The PDK used here is IHP SG13G2 with a modified .lib file: the timing, capacitance and power values were changed, while the .lef, .gds and wire RC files are unchanged. All results below are for the modified .lib, and differ from what the original PDK gives.

===== config.mk =====
export PLATFORM = ihp-sg13g2
export DESIGN_NAME = decim_output_formatter
export DESIGN_NICKNAME = d
export VERILOG_FILES = /design/src/rtl/decim_output_formatter.sv
export SDC_FILE = /design/constraint.sdc
export NUM_CORES = 1
export LEC_CHECK = 0
export ABC_AREA = 1
export BUFFER_PORTS_ARGS = -buffer_cell sg13g2_buf_2
export CORE_MARGIN = 24
export CORE_UTILIZATION = 65
export DETAILED_ROUTE_END_ITERATION = 10
export GPL_ROUTABILITY_DRIVEN = 0
export GPL_TIMING_DRIVEN = 0
export LIB_FILES = /design/modified/sg13g2_stdcell_typ_1p20V_25C.lib
export PLACE_DENSITY = 0.95
export SLEW_MARGIN = 25
export SYNTH_ARGS = -nofsm -noshare
export SYNTH_HDL_FRONTEND = slang
export SYNTH_SLANG_ARGS = --single-unit

===== constraint.sdc =====
create_clock -name clk -period 3.35 [get_ports clk]
set_clock_uncertainty 0.15 [all_clocks]
set_input_delay 0.335 -clock clk [delete_from_list [all_inputs] [get_ports clk]]
set_output_delay 0.335 -clock clk [all_outputs]
set_load 0.1 [all_outputs]

===== src/rtl/decim_output_formatter.sv =====
// Output formatter for the decimation filter: round/shift, saturate, and buffer in a valid/ready FIFO.
// Optional DC blocker ahead of saturation is enabled by defining DECIM_DC_BLOCK_EN.
module decim_output_formatter #(
   parameter int IN_WIDTH    = 32,
   parameter int OUT_WIDTH   = 16,
   parameter int SHIFT_WIDTH = 5,
   parameter int FIFO_DEPTH  = 8,
   parameter int DC_K        = 10
) (
   input  logic                            clk,
   input  logic                            rst,
   input  logic                            in_valid,
   input  logic signed [IN_WIDTH-1:0]      in_data,
   input  logic [SHIFT_WIDTH-1:0]          shift,
   output logic                            out_valid,
   input  logic                            out_ready,
   output logic signed [OUT_WIDTH-1:0]     out_data,
   output logic [$clog2(FIFO_DEPTH):0]     fifo_level,
   output logic                            sat_flag,
   input  logic                            sat_clr,
   output logic [7:0]                      drop_count
);
   localparam int AW  = $clog2(FIFO_DEPTH);
   localparam int LW  = AW + 1;
   localparam int S1W = IN_WIDTH + 1;
`ifdef DECIM_DC_BLOCK_EN
   localparam int S2W = IN_WIDTH + 2;
`else
   localparam int S2W = S1W;
`endif
   localparam logic signed [S2W-1:0] SAT_MAX = {{(S2W-OUT_WIDTH+1){1'b0}}, {(OUT_WIDTH-1){1'b1}}};
   localparam logic signed [S2W-1:0] SAT_MIN = {{(S2W-OUT_WIDTH+1){1'b1}}, {(OUT_WIDTH-1){1'b0}}};
   localparam logic [OUT_WIDTH-1:0]  OUT_MAX = {1'b0, {(OUT_WIDTH-1){1'b1}}};
   localparam logic [OUT_WIDTH-1:0]  OUT_MIN = {1'b1, {(OUT_WIDTH-1){1'b0}}};

   if (FIFO_DEPTH < 2 || (FIFO_DEPTH & (FIFO_DEPTH - 1)) != 0 || DC_K < 1) begin : g_bad_param
      $error("decim_output_formatter: FIFO_DEPTH must be a power of 2 >= 2 and DC_K >= 1");
   end

   // stage 1: round-half-up and arithmetic shift
   logic [31:0]            sh_amt;
   logic signed [S1W-1:0]  s1_ext, s1_rnd, s1_sum, s1_next, s1_data;
   logic                   s1_valid;

   always_comb begin
      sh_amt = 32'(shift);
      if (sh_amt >= 32'(IN_WIDTH)) sh_amt = 32'(IN_WIDTH - 1);
      s1_ext  = {in_data[IN_WIDTH-1], in_data};
      s1_rnd  = (S1W'(1) << sh_amt) >> 1;
      s1_sum  = s1_ext + s1_rnd;
      s1_next = s1_sum >>> sh_amt;
   end

   always_ff @(posedge clk or posedge rst) begin
      if (rst) begin
         s1_valid <= 1'b0;
         s1_data  <= '0;
      end else begin
         s1_valid <= in_valid;
         if (in_valid) s1_data <= s1_next;
      end
   end

   // stage 2: optional DC blocker, then saturation
   logic signed [S2W-1:0]  sat_in;
`ifdef DECIM_DC_BLOCK_EN
   logic signed [S2W-1:0]  x_cur, x_prev, y_prev, dc_y;
   always_comb begin
      x_cur  = {s1_data[S1W-1], s1_data};
      dc_y   = x_cur - x_prev + y_prev - (y_prev >>> DC_K);
      sat_in = dc_y;
   end

   always_ff @(posedge clk or posedge rst) begin
      if (rst) begin
         x_prev <= '0;
         y_prev <= '0;
      end else if (s1_valid) begin
         x_prev <= x_cur;
         y_prev <= dc_y;
      end
   end
`else
   always_comb sat_in = s1_data;
`endif

   logic                   sat_hi, sat_lo, s2_valid;
   logic [OUT_WIDTH-1:0]   s2_next, s2_data;

   always_comb begin
      sat_hi  = sat_in > SAT_MAX;
      sat_lo  = sat_in < SAT_MIN;
      s2_next = sat_in[OUT_WIDTH-1:0];
      if (sat_hi) s2_next = OUT_MAX;
      else if (sat_lo) s2_next = OUT_MIN;
   end

   always_ff @(posedge clk or posedge rst) begin
      if (rst) begin
         s2_valid <= 1'b0;
         s2_data  <= '0;
         sat_flag <= 1'b0;
      end else begin
         s2_valid <= s1_valid;
         if (s1_valid) s2_data <= s2_next;
         // a clip in the same cycle as sat_clr keeps the flag set
         if (s1_valid && (sat_hi || sat_lo)) sat_flag <= 1'b1;
         else if (sat_clr) sat_flag <= 1'b0;
      end
   end

   // stage 3: FIFO with registered head
   logic [OUT_WIDTH-1:0]   mem [FIFO_DEPTH];
   logic [AW-1:0]          wr_ptr, rd_ptr, rd_next;
   logic [LW-1:0]          level, level_vis;
   logic                   pop, full, wr_acc, drop;

   always_comb begin
      pop       = out_valid & out_ready;
      full      = (level == LW'(FIFO_DEPTH));
      wr_acc    = s2_valid & (~full | pop);
      drop      = s2_valid & full & ~pop;
      rd_next   = rd_ptr + AW'(pop);
      // entries that were present before this edge and survive it; a fresh
      // write only reaches the head one cycle later (no fall-through)
      level_vis = level - LW'(pop);
   end

   always_ff @(posedge clk) begin
      if (wr_acc) mem[wr_ptr] <= s2_data;
   end

   always_ff @(posedge clk or posedge rst) begin
      if (rst) begin
         wr_ptr     <= '0;
         rd_ptr     <= '0;
         level      <= '0;
         out_valid  <= 1'b0;
         out_data   <= '0;
         drop_count <= '0;
      end else begin
         wr_ptr    <= wr_ptr + AW'(wr_acc);
         rd_ptr    <= rd_next;
         level     <= level + LW'(wr_acc) - LW'(pop);
         out_valid <= (level_vis != '0);
         if (level_vis != '0) out_data <= mem[rd_next];
         if (drop && drop_count != 8'hFF) drop_count <= drop_count + 8'd1;
      end
   end

   assign fifo_level = level;

endmodule

===== ihp-sg13g2_excerpts/config.mk =====
# From ihp-sg13g2/config.mk (excerpt)
# The design's config.mk overrides what is set with ?=.
export DONT_USE_CELLS += \
sg13g2_lgcp_1 \
sg13g2_sighold \
sg13g2_slgcp_1 \
sg13g2_dfrbp_2
export MIN_ROUTING_LAYER    ?= Metal2
export MAX_ROUTING_LAYER    ?= Metal5

===== ihp-sg13g2_excerpts/tech.lef =====
# From ihp-sg13g2/lef/sg13g2_tech.lef (excerpt)
LAYER Metal2
  TYPE ROUTING ;
  DIRECTION VERTICAL ;
  PITCH 0.48 ;
  WIDTH 0.20 ;
END Metal2
LAYER Metal3
  TYPE ROUTING ;
  DIRECTION HORIZONTAL ;
  PITCH 0.42 ;
  WIDTH 0.20 ;
END Metal3
LAYER Metal4
  TYPE ROUTING ;
  DIRECTION VERTICAL ;
  PITCH 0.48 ;
  WIDTH 0.20 ;
END Metal4
LAYER Metal5
  TYPE ROUTING ;
  DIRECTION HORIZONTAL ;
  PITCH 0.42 ;
  WIDTH 0.20 ;
END Metal5
# From ihp-sg13g2/lef/sg13g2_stdcell.lef (excerpt)
SITE CoreSite
  CLASS CORE ;
  SIZE 0.48 BY 3.78 ;
END CoreSite

===== ihp-sg13g2_excerpts/setRC.tcl =====
# From ihp-sg13g2/setRC.tcl (excerpt)
# Resistance in kohm and capacitance in pF, per um of wire. Final timing uses extracted values instead.
set_layer_rc -layer Metal2 -resistance 2.53519E-03 -capacitance 1.69121E-04
set_layer_rc -layer Metal3 -resistance 1.54329E-03 -capacitance 1.82832E-04
set_layer_rc -layer Metal4 -resistance 6.31424E-04 -capacitance 1.66454E-04
set_layer_rc -layer Metal5 -resistance 6.84051E-04 -capacitance 8.57431E-05
set_wire_rc -signal -resistance 2.07259E-03 -capacitance 1.73072E-04
set_wire_rc -clock -resistance 2.48603E-03 -capacitance 1.44812E-04

===== ihp-sg13g2_excerpts/modified/cells.lib =====
/* modified .lib (not the original values) */
/* An excerpt, not the whole library; the values are the modified ones that the flow read. Cells:
   for some kinds of gate, the type with the most instances after synthesis (run 1). It also covers
   part of the worst setup path after layout (run 1). Some of that path's arcs have their delay
   table, with only the index points near the path's slews and loads. Of an arc's conditions, only
   those that set its delay on the path are kept. Further tables are examples, with their first few
   index points only. Other cells, attributes and tables are omitted. */
/* /design/modified/sg13g2_stdcell_typ_1p20V_25C.lib (modified) */
library (sg13g2_stdcell_typ_1p20V_25C) {
  delay_model : table_lookup;
  capacitive_load_unit (1,pf);
  leakage_power_unit : "1pW";
  time_unit : "1ns";
  voltage_unit : "1V";
  nom_voltage : 1.2;
  power_lut_template (POWER_7x7ds1) {
    variable_1 : input_transition_time;
    variable_2 : total_output_net_capacitance;
  }
  lu_table_template (TIMING_DELAY_7x7ds1) {
    variable_1 : input_net_transition;
    variable_2 : total_output_net_capacitance;
  }
  power_lut_template (passive_POWER_7x1ds1) {
    variable_1 : input_transition_time;
  }
  cell (sg13g2_a21oi_1) {
    area : 9.072;
    cell_leakage_power : 81.2787;
    pin (Y) {
      direction : "output";
      function : "!((A1*A2)+B1)";
      internal_power () {
        related_pin : "B1";
        rise_power (POWER_7x7ds1) {
          index_1 ("0.0186, 0.0966");
          index_2 ("0.001, 0.0234, 0.039");
          values ( \
            "0.00242526, 0.00290915, 0.00286451", \
            "0.00236097, 0.00264001, 0.00269195" \
          );
        }
      }
    }
    pin (A1) {
      direction : "input";
      capacitance : 0.00280295;
    }
    pin (A2) {
      direction : "input";
      capacitance : 0.00283603;
    }
    pin (B1) {
      direction : "input";
      capacitance : 0.00267681;
    }
  }
  cell (sg13g2_a22oi_1) {
    area : 10.8486;
    pin (Y) {
      direction : "output";
      function : "!((A1*A2)+(B1*B2))";
      timing () {
        related_pin : "B1";
        timing_sense : negative_unate;
        timing_type : combinational;
        when : "(A1 * !A2)";
        cell_fall (TIMING_DELAY_7x7ds1) {
          index_1 ("0.0186, 0.0966");
          index_2 ("0.001, 0.0234, 0.039");
          values ( \
            "0.0200376, 0.0675867, 0.100185", \
            "0.0331877, 0.0865853, 0.119564" \
          );
        }
      }
    }
    pin (A1) {
      direction : "input";
      capacitance : 0.00288636;
    }
    pin (A2) {
      direction : "input";
      capacitance : 0.00287899;
    }
    pin (B1) {
      direction : "input";
      capacitance : 0.00282522;
    }
    pin (B2) {
      direction : "input";
      capacitance : 0.00280431;
    }
  }
  cell (sg13g2_and2_1) {
    area : 9.072;
    cell_leakage_power : 103.208;
    pin (X) {
      direction : "output";
      function : "(A*B)";
      timing () {
        related_pin : "A";
        timing_sense : positive_unate;
        timing_type : combinational;
        cell_rise (TIMING_DELAY_7x7ds1) {
          index_1 ("0.0186, 0.0966");
          index_2 ("0.001, 0.0234");
          values ( \
            "0.0344747, 0.0702426", \
            "0.0512133, 0.0874874" \
          );
        }
      }
    }
    pin (A) {
      direction : "input";
      capacitance : 0.00177979;
    }
    pin (B) {
      direction : "input";
      capacitance : 0.00177528;
    }
  }
  cell (sg13g2_buf_1) {
    area : 7.2576;
    cell_leakage_power : 50.7458;
    pin (X) {
      direction : "output";
      function : "A";
      timing () {
        related_pin : "A";
        timing_sense : positive_unate;
        timing_type : combinational;
        cell_fall (TIMING_DELAY_7x7ds1) {
          index_1 ("0.0186, 0.0966");
          index_2 ("0.0234, 0.039, 0.0648");
          values ( \
            "0.0917073, 0.121358, 0.170143", \
            "0.120816, 0.150522, 0.199346" \
          );
        }
      }
    }
    pin (A) {
      direction : "input";
      capacitance : 0.00219549;
    }
  }
  cell (sg13g2_dfrbpq_1) {
    area : 48.9888;
    cell_leakage_power : 285.889;
    pin (Q) {
      direction : "output";
      function : "IQ";
      timing () {
        related_pin : "CLK";
        timing_sense : non_unate;
        timing_type : rising_edge;
        cell_rise (TIMING_DELAY_7x7ds1) {
          index_1 ("0.0186, 0.0966");
          index_2 ("0.001, 0.0234, 0.039");
          values ( \
            "0.0812822, 0.115209, 0.137733", \
            "0.100819, 0.135045, 0.15763" \
          );
        }
      }
    }
    pin (CLK) {
      direction : "input";
      capacitance : 0.00238192;
      internal_power () {
        rise_power (passive_POWER_7x1ds1) {
          index_1 ("0.0186, 0.0966");
          values ( \
            "0.0149132, 0.0143917" \
          );
        }
      }
    }
    pin (D) {
      direction : "input";
      capacitance : 0.00122087;
    }
    pin (RESET_B) {
      direction : "input";
      capacitance : 0.00437453;
    }
    ff (IQ,IQN) {
      clear : "RESET_B'";
      clocked_on : "CLK";
      next_state : "D";
    }
  }
  cell (sg13g2_inv_1) {
    area : 5.4432;
    cell_leakage_power : 45.3623;
    pin (Y) {
      direction : "output";
      function : "!(A)";
    }
    pin (A) {
      direction : "input";
      capacitance : 0.00209324;
    }
  }
  cell (sg13g2_inv_2) {
    area : 7.2576;
    pin (Y) {
      direction : "output";
      function : "!(A)";
      timing () {
        related_pin : "A";
        timing_sense : negative_unate;
        timing_type : combinational;
        cell_fall (TIMING_DELAY_7x7ds1) {
          index_1 ("0.0186, 0.0966, 0.174");
          index_2 ("0.001, 0.0468");
          values ( \
            "0.0150534, 0.0623502", \
            "0.0297697, 0.102007", \
            "0.0373771, 0.131535" \
          );
        }
      }
    }
    pin (A) {
      direction : "input";
      capacitance : 0.00414266;
    }
  }
  cell (sg13g2_mux2_1) {
    area : 18.144;
    cell_leakage_power : 226.632;
    pin (X) {
      direction : "output";
      function : "(!S*A0)+(S*A1)";
      timing () {
        related_pin : "A0";
        timing_sense : positive_unate;
        timing_type : combinational;
        cell_rise (TIMING_DELAY_7x7ds1) {
          index_1 ("0.0186, 0.0966");
          index_2 ("0.001, 0.0234, 0.039");
          values ( \
            "0.0676534, 0.128128, 0.16614", \
            "0.0980647, 0.158824, 0.196918" \
          );
        }
      }
    }
    pin (A0) {
      direction : "input";
      capacitance : 0.00216883;
    }
    pin (A1) {
      direction : "input";
      capacitance : 0.00225;
    }
    pin (S) {
      direction : "input";
      capacitance : 0.00393924;
    }
  }
  cell (sg13g2_nand2_1) {
    area : 7.2576;
    cell_leakage_power : 36.5605;
    pin (Y) {
      direction : "output";
      function : "!(A*B)";
    }
    pin (A) {
      direction : "input";
      capacitance : 0.00294365;
    }
    pin (B) {
      direction : "input";
      capacitance : 0.00303768;
    }
  }
  cell (sg13g2_nand3_1) {
    area : 9.072;
    pin (Y) {
      direction : "output";
      function : "!(A*B*C)";
      timing () {
        related_pin : "A";
        timing_sense : negative_unate;
        timing_type : combinational;
        cell_fall (TIMING_DELAY_7x7ds1) {
          index_1 ("0.0966, 0.174, 0.3294");
          index_2 ("0.001, 0.0234");
          values ( \
            "0.0631727, 0.197544", \
            "0.0779262, 0.229619", \
            "0.0984129, 0.283198" \
          );
        }
      }
    }
    pin (A) {
      direction : "input";
      capacitance : 0.00293737;
    }
    pin (B) {
      direction : "input";
      capacitance : 0.00306968;
    }
    pin (C) {
      direction : "input";
      capacitance : 0.00303875;
    }
  }
  cell (sg13g2_nor2_1) {
    area : 7.2576;
    cell_leakage_power : 72.1434;
    pin (Y) {
      direction : "output";
      function : "!(A+B)";
      internal_power () {
        related_pin : "B";
        rise_power (POWER_7x7ds1) {
          index_1 ("0.0186, 0.0966, 0.174");
          index_2 ("0.001, 0.0234, 0.039");
          values ( \
            "0.00266232, 0.00316028, 0.00316326", \
            "0.00256289, 0.00285839, 0.00290072", \
            "0.00274655, 0.00283202, 0.00285472" \
          );
        }
      }
    }
    pin (A) {
      direction : "input";
      capacitance : 0.00215888;
    }
    pin (B) {
      direction : "input";
      capacitance : 0.00207253;
    }
  }
  cell (sg13g2_nor2b_2) {
    area : 12.7008;
    pin (Y) {
      direction : "output";
      function : "!(A+!B_N)";
      timing () {
        related_pin : "A";
        timing_sense : negative_unate;
        timing_type : combinational;
        cell_rise (TIMING_DELAY_7x7ds1) {
          index_1 ("0.0186, 0.0966, 0.174");
          index_2 ("0.001, 0.0468");
          values ( \
            "0.0258064, 0.140211", \
            "0.0430965, 0.169884", \
            "0.0518307, 0.19809" \
          );
        }
      }
    }
    pin (A) {
      direction : "input";
      capacitance : 0.00402687;
    }
    pin (B_N) {
      direction : "input";
      capacitance : 0.00190313;
    }
  }
  cell (sg13g2_o21ai_1) {
    area : 9.072;
    cell_leakage_power : 117.775;
    pin (Y) {
      direction : "output";
      function : "!((A1+A2)*B1)";
      timing () {
        related_pin : "A1";
        timing_sense : negative_unate;
        timing_type : combinational;
        cell_rise (TIMING_DELAY_7x7ds1) {
          index_1 ("0.0186, 0.0966");
          index_2 ("0.001, 0.0234");
          values ( \
            "0.0521364, 0.174429", \
            "0.0743717, 0.199705" \
          );
        }
      }
    }
    pin (A1) {
      direction : "input";
      capacitance : 0.0023938;
    }
    pin (A2) {
      direction : "input";
      capacitance : 0.00237183;
    }
    pin (B1) {
      direction : "input";
      capacitance : 0.00227884;
    }
  }
  cell (sg13g2_tiehi) {
    area : 7.2576;
    cell_leakage_power : 55.1628;
    pin (L_HI) {
      direction : "output";
      function : "1";
    }
  }
  cell (sg13g2_xnor2_1) {
    area : 14.5152;
    cell_leakage_power : 89.5928;
    pin (Y) {
      direction : "output";
      function : "!(A^B)";
      timing () {
        related_pin : "B";
        timing_sense : non_unate;
        timing_type : combinational;
        cell_fall (TIMING_DELAY_7x7ds1) {
          index_1 ("0.0966, 0.174, 0.3294");
          index_2 ("0.001, 0.0234, 0.039");
          values ( \
            "0.0351159, 0.0902548, 0.123995", \
            "0.0433279, 0.106435, 0.141741", \
            "0.053925, 0.133135, 0.172756" \
          );
        }
      }
    }
    pin (A) {
      direction : "input";
      capacitance : 0.00612775;
    }
    pin (B) {
      direction : "input";
      capacitance : 0.00554626;
    }
  }
}

# results with the modified .lib
Use of the excerpt's cells after synthesis (run 1) --
Cells by type:
- a21oi_1 | count 391, area of all instances 3547.2 um^2
- nor2_1 | count 330, area of all instances 2395.0 um^2
- inv_1 | count 234, area of all instances 1273.7 um^2
- dfrbpq_1 | count 214, area of all instances 10483.6 um^2
- nand2_1 | count 109, area of all instances 791.1 um^2
- buf_1 | count 97, area of all instances 704.0 um^2
- o21ai_1 | count 42, area of all instances 381.0 um^2
- a22oi_1 | count 38, area of all instances 412.2 um^2
- xnor2_1 | count 35, area of all instances 508.0 um^2
- and2_1 | count 31, area of all instances 281.2 um^2
- nand3_1 | count 18, area of all instances 163.3 um^2
- mux2_1 | count 7, area of all instances 127.0 um^2
- inv_2 | count 6, area of all instances 43.5 um^2
- nor2b_2 | count 5, area of all instances 63.5 um^2
- tiehi | count 1, area of all instances 7.3 um^2
- types not in the excerpt (20) | count 148, area of all instances 1894.2 um^2
- total | count 1706, area of all instances 23075.9 um^2

Worst setup path after layout (run 1), arc by arc --
Extracted parasitics: loads include the wires, and delays are computed at the effective capacitance, not at the whole load.
Start of the path: kind input to register, arrival at the input port 0.3350 ns
Arcs:
- buf_4 | arc A -> X, transitions fall -> fall, input wire delay 0.0001 ns, input transition 0.0001 ns, fanout 6, load 0.0312 pF, cell delay 0.0630 ns
- inv_4 | arc A -> Y, transitions fall -> rise, input wire delay 0.0005 ns, input transition 0.0312 ns, fanout 3, load 0.0184 pF, cell delay 0.0282 ns
- buf_1 | arc A -> X, transitions rise -> rise, input wire delay 0.0001 ns, input transition 0.0239 ns, fanout 8, load 0.0419 pF, cell delay 0.1436 ns
- nand3_1 | arc A -> Y, transitions rise -> fall, input wire delay 0.0003 ns, input transition 0.1494 ns, fanout 3, load 0.0212 pF, cell delay 0.2045 ns
- nor2_1 | arc B -> Y, transitions fall -> rise, input wire delay 0.0003 ns, input transition 0.1889 ns, fanout 2, load 0.0123 pF, cell delay 0.1324 ns
- xnor2_1 | arc B -> Y, transitions rise -> fall, input wire delay 0.0001 ns, input transition 0.1174 ns, fanout 2, load 0.0104 pF, cell delay 0.0612 ns
- o21ai_1 | arc A1 -> Y, transitions fall -> rise, input wire delay 0.0001 ns, input transition 0.0408 ns, fanout 3, load 0.0163 pF, cell delay 0.1426 ns
- a21oi_1 | arc A1 -> Y, transitions rise -> fall, input wire delay 0.0002 ns, input transition 0.1476 ns, fanout 1, load 0.0082 pF, cell delay 0.0606 ns
- nor2b_2 | arc A -> Y, transitions fall -> rise, input wire delay 0.0001 ns, input transition 0.0429 ns, fanout 3, load 0.0192 pF, cell delay 0.0781 ns
- a21oi_2 | arc A1 -> Y, transitions rise -> fall, input wire delay 0.0003 ns, input transition 0.0810 ns, fanout 1, load 0.0053 pF, cell delay 0.0349 ns
- nor2b_2 | arc A -> Y, transitions fall -> rise, input wire delay 0.0000 ns, input transition 0.0232 ns, fanout 2, load 0.0166 pF, cell delay 0.0660 ns
- a21oi_2 | arc A1 -> Y, transitions rise -> fall, input wire delay 0.0003 ns, input transition 0.0703 ns, fanout 3, load 0.0132 pF, cell delay 0.0422 ns
- [... 8 more ...]
- nor3_2 | arc C -> Y, transitions fall -> rise, input wire delay 0.0001 ns, input transition 0.0389 ns, fanout 2, load 0.0088 pF, cell delay 0.0738 ns
- and2_1 | arc A -> X, transitions rise -> rise, input wire delay 0.0001 ns, input transition 0.0761 ns, fanout 2, load 0.0072 pF, cell delay 0.0568 ns
- and2_1 | arc A -> X, transitions rise -> rise, input wire delay 0.0001 ns, input transition 0.0226 ns, fanout 1, load 0.0069 pF, cell delay 0.0448 ns
- a21oi_2 | arc A1 -> Y, transitions rise -> fall, input wire delay 0.0001 ns, input transition 0.0219 ns, fanout 4, load 0.0272 pF, cell delay 0.0472 ns
- inv_2 | arc A -> Y, transitions fall -> rise, input wire delay 0.0008 ns, input transition 0.0570 ns, fanout 5, load 0.0305 pF, cell delay 0.0664 ns
- nor2_1 | arc B -> Y, transitions rise -> fall, input wire delay 0.0010 ns, input transition 0.0645 ns, fanout 1, load 0.0051 pF, cell delay 0.0392 ns
- nor2_1 | arc B -> Y, transitions fall -> rise, input wire delay 0.0001 ns, input transition 0.0366 ns, fanout 1, load 0.0040 pF, cell delay 0.0492 ns
- buf_2 | arc A -> X, transitions rise -> rise, input wire delay 0.0000 ns, input transition 0.0484 ns, fanout 7, load 0.0419 pF, cell delay 0.1131 ns
- inv_2 | arc A -> Y, transitions rise -> fall, input wire delay 0.0005 ns, input transition 0.0801 ns, fanout 3, load 0.0152 pF, cell delay 0.0473 ns
- buf_1 | arc A -> X, transitions fall -> fall, input wire delay 0.0001 ns, input transition 0.0338 ns, fanout 8, load 0.0411 pF, cell delay 0.1304 ns
- a221oi_1 | arc C1 -> Y, transitions fall -> rise, input wire delay 0.0010 ns, input transition 0.1122 ns, fanout 1, load 0.0077 pF, cell delay 0.0741 ns
- a22oi_1 | arc B1 -> Y, transitions rise -> fall, input wire delay 0.0001 ns, input transition 0.0826 ns, fanout 1, load 0.0037 pF, cell delay 0.0372 ns
End of the path: arrival 2.7560 ns, required time 3.3804 ns, setup slack 0.6243 ns

# results with the modified .lib
==> flow_metrics.tcl, run 1 <==
set metrics [dict create \
    place_area_sq_um 25300 \
    p_sw_share_pct 27.3 \
    path_class "input port to flop" \
    grt_pass1_vias 12515 \
    path_max_fanout 8 \
    drt_iter0_drc 1266 \
    htree_levels 2 \
    cp_common_cell "a21oi_2" \
    io-pin-count 72 \
    drive_gt1_share_pct 8.04 \
    cp_top_family "compound AO/OA/AOI/OAI gates" \
    required_ns 3.38 \
    cts_max_path_buffers 3 \
    n_tap_cell 0 \
    synthCells 1706 \
    cts_made_buffers 32 \
    fmax_mhz 367 \
    slew_violations 0 \
    die_h_um 236 \
    final_cell_area_sq_um 26800 \
    final.min_clock_period_ns 2.73 \
    hold_violations 0 \
    grtUsageTotal_pct 12.9 \
    post-route-util_pct 77.0 \
    synthesis.area_sq_um 23100 \
    ys_seq_area_share_pct 45.4 \
    rsz0062_at_grt "false" \
    clock_latency_ns 0.24 \
    initial_core_util_pct 66.2 \
    power_frac_seq_pct 56.2 \
    drtPass1Iterations 5 \
    leakagePower_uw 0.541 \
    fin_cells 2041 \
    crit_path_start_kind "input port" \
    mostFrequentLayoutCells "391 x a21oi_1, 330 x nor2_1, 234 x inv_1" \
    critical_path.endpoint_type "flop" \
    p_int_uw 9020 \
    yosysWarnings 1 \
    synth-seq-cells 214 \
    path_buf_inv 7 \
    clock_sinks 214 \
    cpMaxStageDelayCell "nand3_1" \
    drv_fanout 0 \
    p_switching_uw 3380 \
    syn_avg_cell_area_sq_um 13.5 \
    num_rows 49 \
    synth_ff_type "dfrbpq_1" \
    hpwl_um 41900 \
    die_w_um 236 \
    portBuffers 67 \
    dpl.cell_count 2002 \
    tightest_slew_ns 0.212 \
    cts.clk_slew.worst_paths_ns 0.02 \
    yosys.cell_types.count 35 \
    via_per_inst 6.49 \
    final_common_cell "a21oi_1" \
    vias 13245 \
    grt_max_degree 9 \
    fin_nets 2083 \
    fin_crit_sh_pct 81.4 \
    worst_ep_arrival_time_ns 2.76 \
    coreArea_sq_um 34900 \
    antenna_found_initial 0 \
    outcome "completed" \
    antennaDiodeCount 0 \
    grt_overflow 0 \
    avgRoutedWirePerCell_um 26.8 \
    root_buffer "buf_8" \
    ir_drop_v 0.00794 \
    grt_pass1_wl_um 85600 \
    postCtsSetupBuffers 0 \
    min_path_type "flop to flop" \
    setup_viol 0 \
    powerDensity_nw_per_um2 462 \
    combPwrFrac_pct 28.4 \
    area_growth_pct 16.2 \
    r2r_slack_ns 1.48 \
    slew-limit-headroom_pct 91.5 \
    cts_tree "built" \
    tns_ns 0 \
    remaining_drc_errors 0 \
    maxCapViolations 0 \
    drt-total-wl_um 54800 \
    max_stage_delay_ns 0.20 \
    p_clk_share_pct 15.4 \
    die_area_sq_um 55900 \
    ant_nets 0 \
]
-- area by class of cell --
type / count / area [sq um]
buffer: 106 / 838
multi-input combinational: 1143 / 10400
fill: 1409 / 8030
clock buffer: 33 / 1390
sequential: 214 / 10500
clock inverter: 1 / 7.26
timing repair buffer: 174 / 1430
tie: 128 / 929
inverter: 242 / 1350
-- synthesized netlist by cell type (all sizes together), types with 14 or more instances --
cell | instances | area, sq um
buf | 106 | 838
xnor2 | 35 | 508
nand3 | 18 | 163
a221oi | 16 | 232
inv | 242 | 1350
nor2b | 14 | 145
xor2 | 22 | 319
a21oi | 415 | 3900
a22oi | 38 | 412
dfrbpq | 214 | 10500
nor2 | 343 | 2540
and2 | 31 | 281
o21ai | 42 | 381
nand2 | 110 | 802
nand3b | 17 | 216
-- power by group through the flow --
| stage | Combinational [uW] | Sequential, uW | Clock, uW |
|---|---|---|---|
| after floorplan | 1880 | 7300 | 0 |
| after global placement | 2970 | 6920 | 0 |
| after detailed placement | 3310 | 6960 | 0 |
| after CTS | 3450 | 6950 | 1910 |
| after global routing | 3830 | 7030 | 2000 |
| final | 3520 | 6970 | 1910 |
-- cells by family (layout without fill, tap and decap cells) --
logic type | Yosys count | in the layout | synth area share (%)
AOI/OAI and AO/OA | 513 | 513 | 21.4
xor gates and xnor gates | 57 | 57 | 3.59
buffers and inverters | 348 | 556 | 9.47
DFF | 214 | 214 | 45.4
muxes | 7 | 7 | 0.550
other | 1 | 128 | 0.0315
and+or+nand+nor | 566 | 566 | 19.5
-- routing by layer --
layer | track usage, % | vias to the layer above | wire length, um | share of wire (%)
Metal5 | 0 | - | 140 | 0.26
Metal4 | 2.40 | 20 | 7510 | 14
Metal3 | 17.1 | 1005 | 20600 | 38
Metal2 | 34.5 | 5974 | 26500 | 48
Metal1 | - | 6246 | - | -
-- path summary, 6_finish.rpt --
| path | end | depth (start not counted) | startpoint |
|---|---|---|---|
| hold / removal | wr_ptr[2] | 1 | wr_ptr[2] |
| setup / recovery | s1_data[15] | 32 | shift[2] |
| min in group asynchronous | out_data[9] | 3 | rst |
| setup reg to reg | out_data[13] | 16 | out_valid |
| max in group asynchronous | s2_data[13] | 6 | rst |
| hold reg to reg | wr_ptr[2] | 1 | wr_ptr[2] |
-- sequential cells by signal, indices dropped and copies added (netlist names) --
name        cells
drop_count      8
fifo_level      4
mem           128
out_data       16
out_valid       1
rd_ptr          3
s1_data        32
s1_valid        1
s2_data        16
s2_valid        1
sat_flag        1
wr_ptr          3
-- what timing repair did --
item / 4_1_cts / 5_1_grt
hold endpoints to repair: 6 / 0
resized for setup: 0 / 0
endpoints found under the setup margin: 0 / 0
hold buffers: 5 / 0
-- metrics by stage --
stage / setup WS, ns / hold slack [ns] / total power, uW
after floorplan: 1.14 / -0.0413 / 9180
after global placement: 0.738 / -0.0270 / 9890
after detailed placement: 0.431 / -0.0261 / 10300
after CTS: 0.681 / 0.00326 / 12300
after global routing: 0.388 / 0.0107 / 12900
final: 0.624 / 0.00324 / 12400
(Power assumes the default switching activity.)
==> inputs of run 2 (changes only) <==
- CORE_UTILIZATION: 65 -> 56
- PLACE_DENSITY: 0.95 -> 0.89
- clock period: 3.35 -> 2.3 ns (I/O delays scaled with it)
# results with the modified .lib
==> run 2 against run 1 <==
Power grew 44%. Global-route usage decreased by 2.1 points. Sequential power is 45% higher. Critical path depth up 1. First-iteration DRC count decreased by 2.6%. Clock-buffer cell count unchanged. Routed wire length decreased by 5.6%. Combinational power increased by 43%. Critical endpoint is now s1_data[19]. Largest cell class unchanged. Largest power group unchanged.
==> flow_metrics.tcl, run 2 (synthesized netlist as in run 1, its figures left out) <==
set metrics [dict create \
    drtPass1Iterations 5 \
    antennaDiodeCount 0 \
    drt-total-wl_um 51700 \
    p_int_uw 13100 \
    cp_common_cell "a21oi_2" \
    timing.rr.start "out_valid" \
    initial_core_util_pct 56.9 \
    mostFrequentLayoutCells "389 x a21oi_1, 326 x nor2_1, 232 x inv_1" \
    clock_sinks 214 \
    die_area_sq_um 63000 \
    cts_tree "built" \
    cts_made_buffers 32 \
    remaining_drc_errors 0 \
    path_buf_inv 6 \
    hp-start "drop_count[3]" \
    grt_max_degree 9 \
    gr-usage-metal3_pct 15.7 \
    dpl_worst_slack_ns -0.493 \
    drt_iter0_drc 1233 \
    outcome "completed" \
    max_stage_delay_ns 0.14 \
    combPwrFrac_pct 28.1 \
    fin_cells 2058 \
    cp_top_family "compound AO/OA/AOI/OAI gates" \
    fmax_mhz 453 \
    grt_pass1_vias 12283 \
    p_sw_share_pct 26.6 \
    slew-limit-headroom_pct 91.0 \
    cts.clk_slew.worst_paths_ns 0.02 \
    clock_latency_ns 0.25 \
    fillCellCount 1977 \
    reg2reg_to "out_data[1]" \
    cts_max_path_buffers 3 \
    grt_pass1_wl_um 81200 \
    reg2regPathDepth 16 \
    whs_endpoint "drop_count[3]" \
    fin_crit_sh_pct 96.1 \
    cp-startpoint "shift[2]" \
    hold_violations 0 \
    coreArea_sq_um 40600 \
    final_cell_area_sq_um 27000 \
    metal4_usage_pct 0.581 \
    drv_fanout 0 \
    hold_slack_ns 0.000828 \
    hpwl_um 41400 \
    antenna_found_initial 0 \
    io-pin-count 72 \
    setup_viol 0 \
    drive_gt1_share_pct 8.84 \
    largest_register_ffs 128 \
    hold_depth 1 \
    maxCapViolations 0 \
    r2r_slack_ns 0.46 \
    ant_nets 0 \
    slew_violations 0 \
    final_common_cell "a21oi_1" \
    die_w_um 251 \
    path_max_fanout 8 \
    path_class "input port to flop" \
    via_per_inst 6.21 \
    num_rows 53 \
    final.min_clock_period_ns 2.21 \
    crit_path_start_kind "input port" \
    tightest_slew_ns 0.224 \
    vias 12771 \
    root_buffer "buf_8" \
    multiInputGateArea_sq_um 10400 \
    dpl.cell_count 2003 \
    leakagePower_uw 0.847 \
    power_uw 17900 \
    layout_setup_ws_ns 0.0903 \
    grtUsageTotal_pct 10.8 \
    critical_path.endpoint_type "flop" \
    place_area_sq_um 25400 \
    avgRoutedWirePerCell_um 25.1 \
    power_frac_seq_pct 56.4 \
    final-seq-area_sq_um 10500 \
    die_h_um 251 \
    cp.depth 33 \
    grt_overflow 0 \
    metal2_usage_pct 28.4 \
    max_flop_register "mem" \
    n_tap_cell 0 \
    worst_ep_arrival_time_ns 2.24 \
    p_clk_share_pct 15.5 \
    p_switching_uw 4770 \
    powerDensity_nw_per_um2 662 \
    min_path_type "flop to flop" \
    portBuffers 67 \
    htree_levels 2 \
    cpMaxStageDelayCell "mux2_1" \
    ir_drop_v 0.0140 \
    fin_nets 2100 \
    area_growth_pct 17.2 \
    top_regs "mem x128, s1_data x32" \
    busiest_layer "Metal2" \
    required_ns 2.33 \
]
-- run 2: changes by cell type in the layout (fill, tap and decap cells not counted), moves of 2 or more --
| cell | previous run | this run |
|---|---|---|
| buf_1 | 199 | 208 |
| buf_2 | 72 | 76 |
| nor2_1 | 330 | 326 |
| nor2_2 | 13 | 17 |
| buf_4 | 3 | 6 |
| a21oi_1 | 391 | 389 |
| a21oi_2 | 24 | 26 |
| inv_1 | 234 | 232 |
-- run 2: power groups by stage --
stage / combinational (uW) / clock, uW / sequential (uW)
final: 5040 / 2770 / 10100
after global routing: 5510 / 2910 / 10200
after CTS: 4960 / 2790 / 10100
after detailed placement: 4850 / 0 / 10100
after global placement: 4410 / 0 / 10100
after floorplan: 2730 / 0 / 10600
-- run 2: cell type report --
class,instances,share of cell area [%]
Buffer,106,3.13
Inverter,242,5.01
Tie cell,128,3.44
Multi-Input combinational cell,1143,38.6
Timing Repair Buffer,191,5.89
Clock buffer,33,5.13
Sequential cell,214,38.8
Clock inverter,1,0.0268
-- run 2: worst max path at each step --
stage                  end  slack, ns
6_report       s1_data[19]       0.09
5_1_grt        s1_data[19]      -0.02
4_1_cts        s1_data[15]       0.02
3_5_place_dp   s1_data[15]      -0.49
3_3_place_gp   s1_data[18]      -0.22
2_1_floorplan   s1_data[6]       0.20
-- run 2: metal layers --
| layer | share of wire (%) | wire length (um) | up-vias |
|---|---|---|---|
| Metal5 | 0.035 | 18 | - |
| Metal4 | 9.8 | 5050 | 10 |
| Metal3 | 41 | 21100 | 716 |
| Metal2 | 49 | 25500 | 5757 |
| Metal1 | - | - | 6288 |
-- run 2: metrics by stage --
stage	util, %	TNS, ns
2_1_floorplan	-	0
3_3_place_gp	60.6	-5.71
3_5_place_dp	62.5	-13.31
4_1_cts	66.2	0
5_1_grt	66.6	-0.0431
6_report	66.6	0
-- run 2: what timing repair did --
item | 4_1_cts | 5_1_grt
hold buffers | 5 | 0
pin swaps | 4 | 11
setup buffers | 4 | 12
setup endpoints to repair | 31 | 31
endpoints found under the hold margin | 5 | 0
resized for setup | 1 | 23
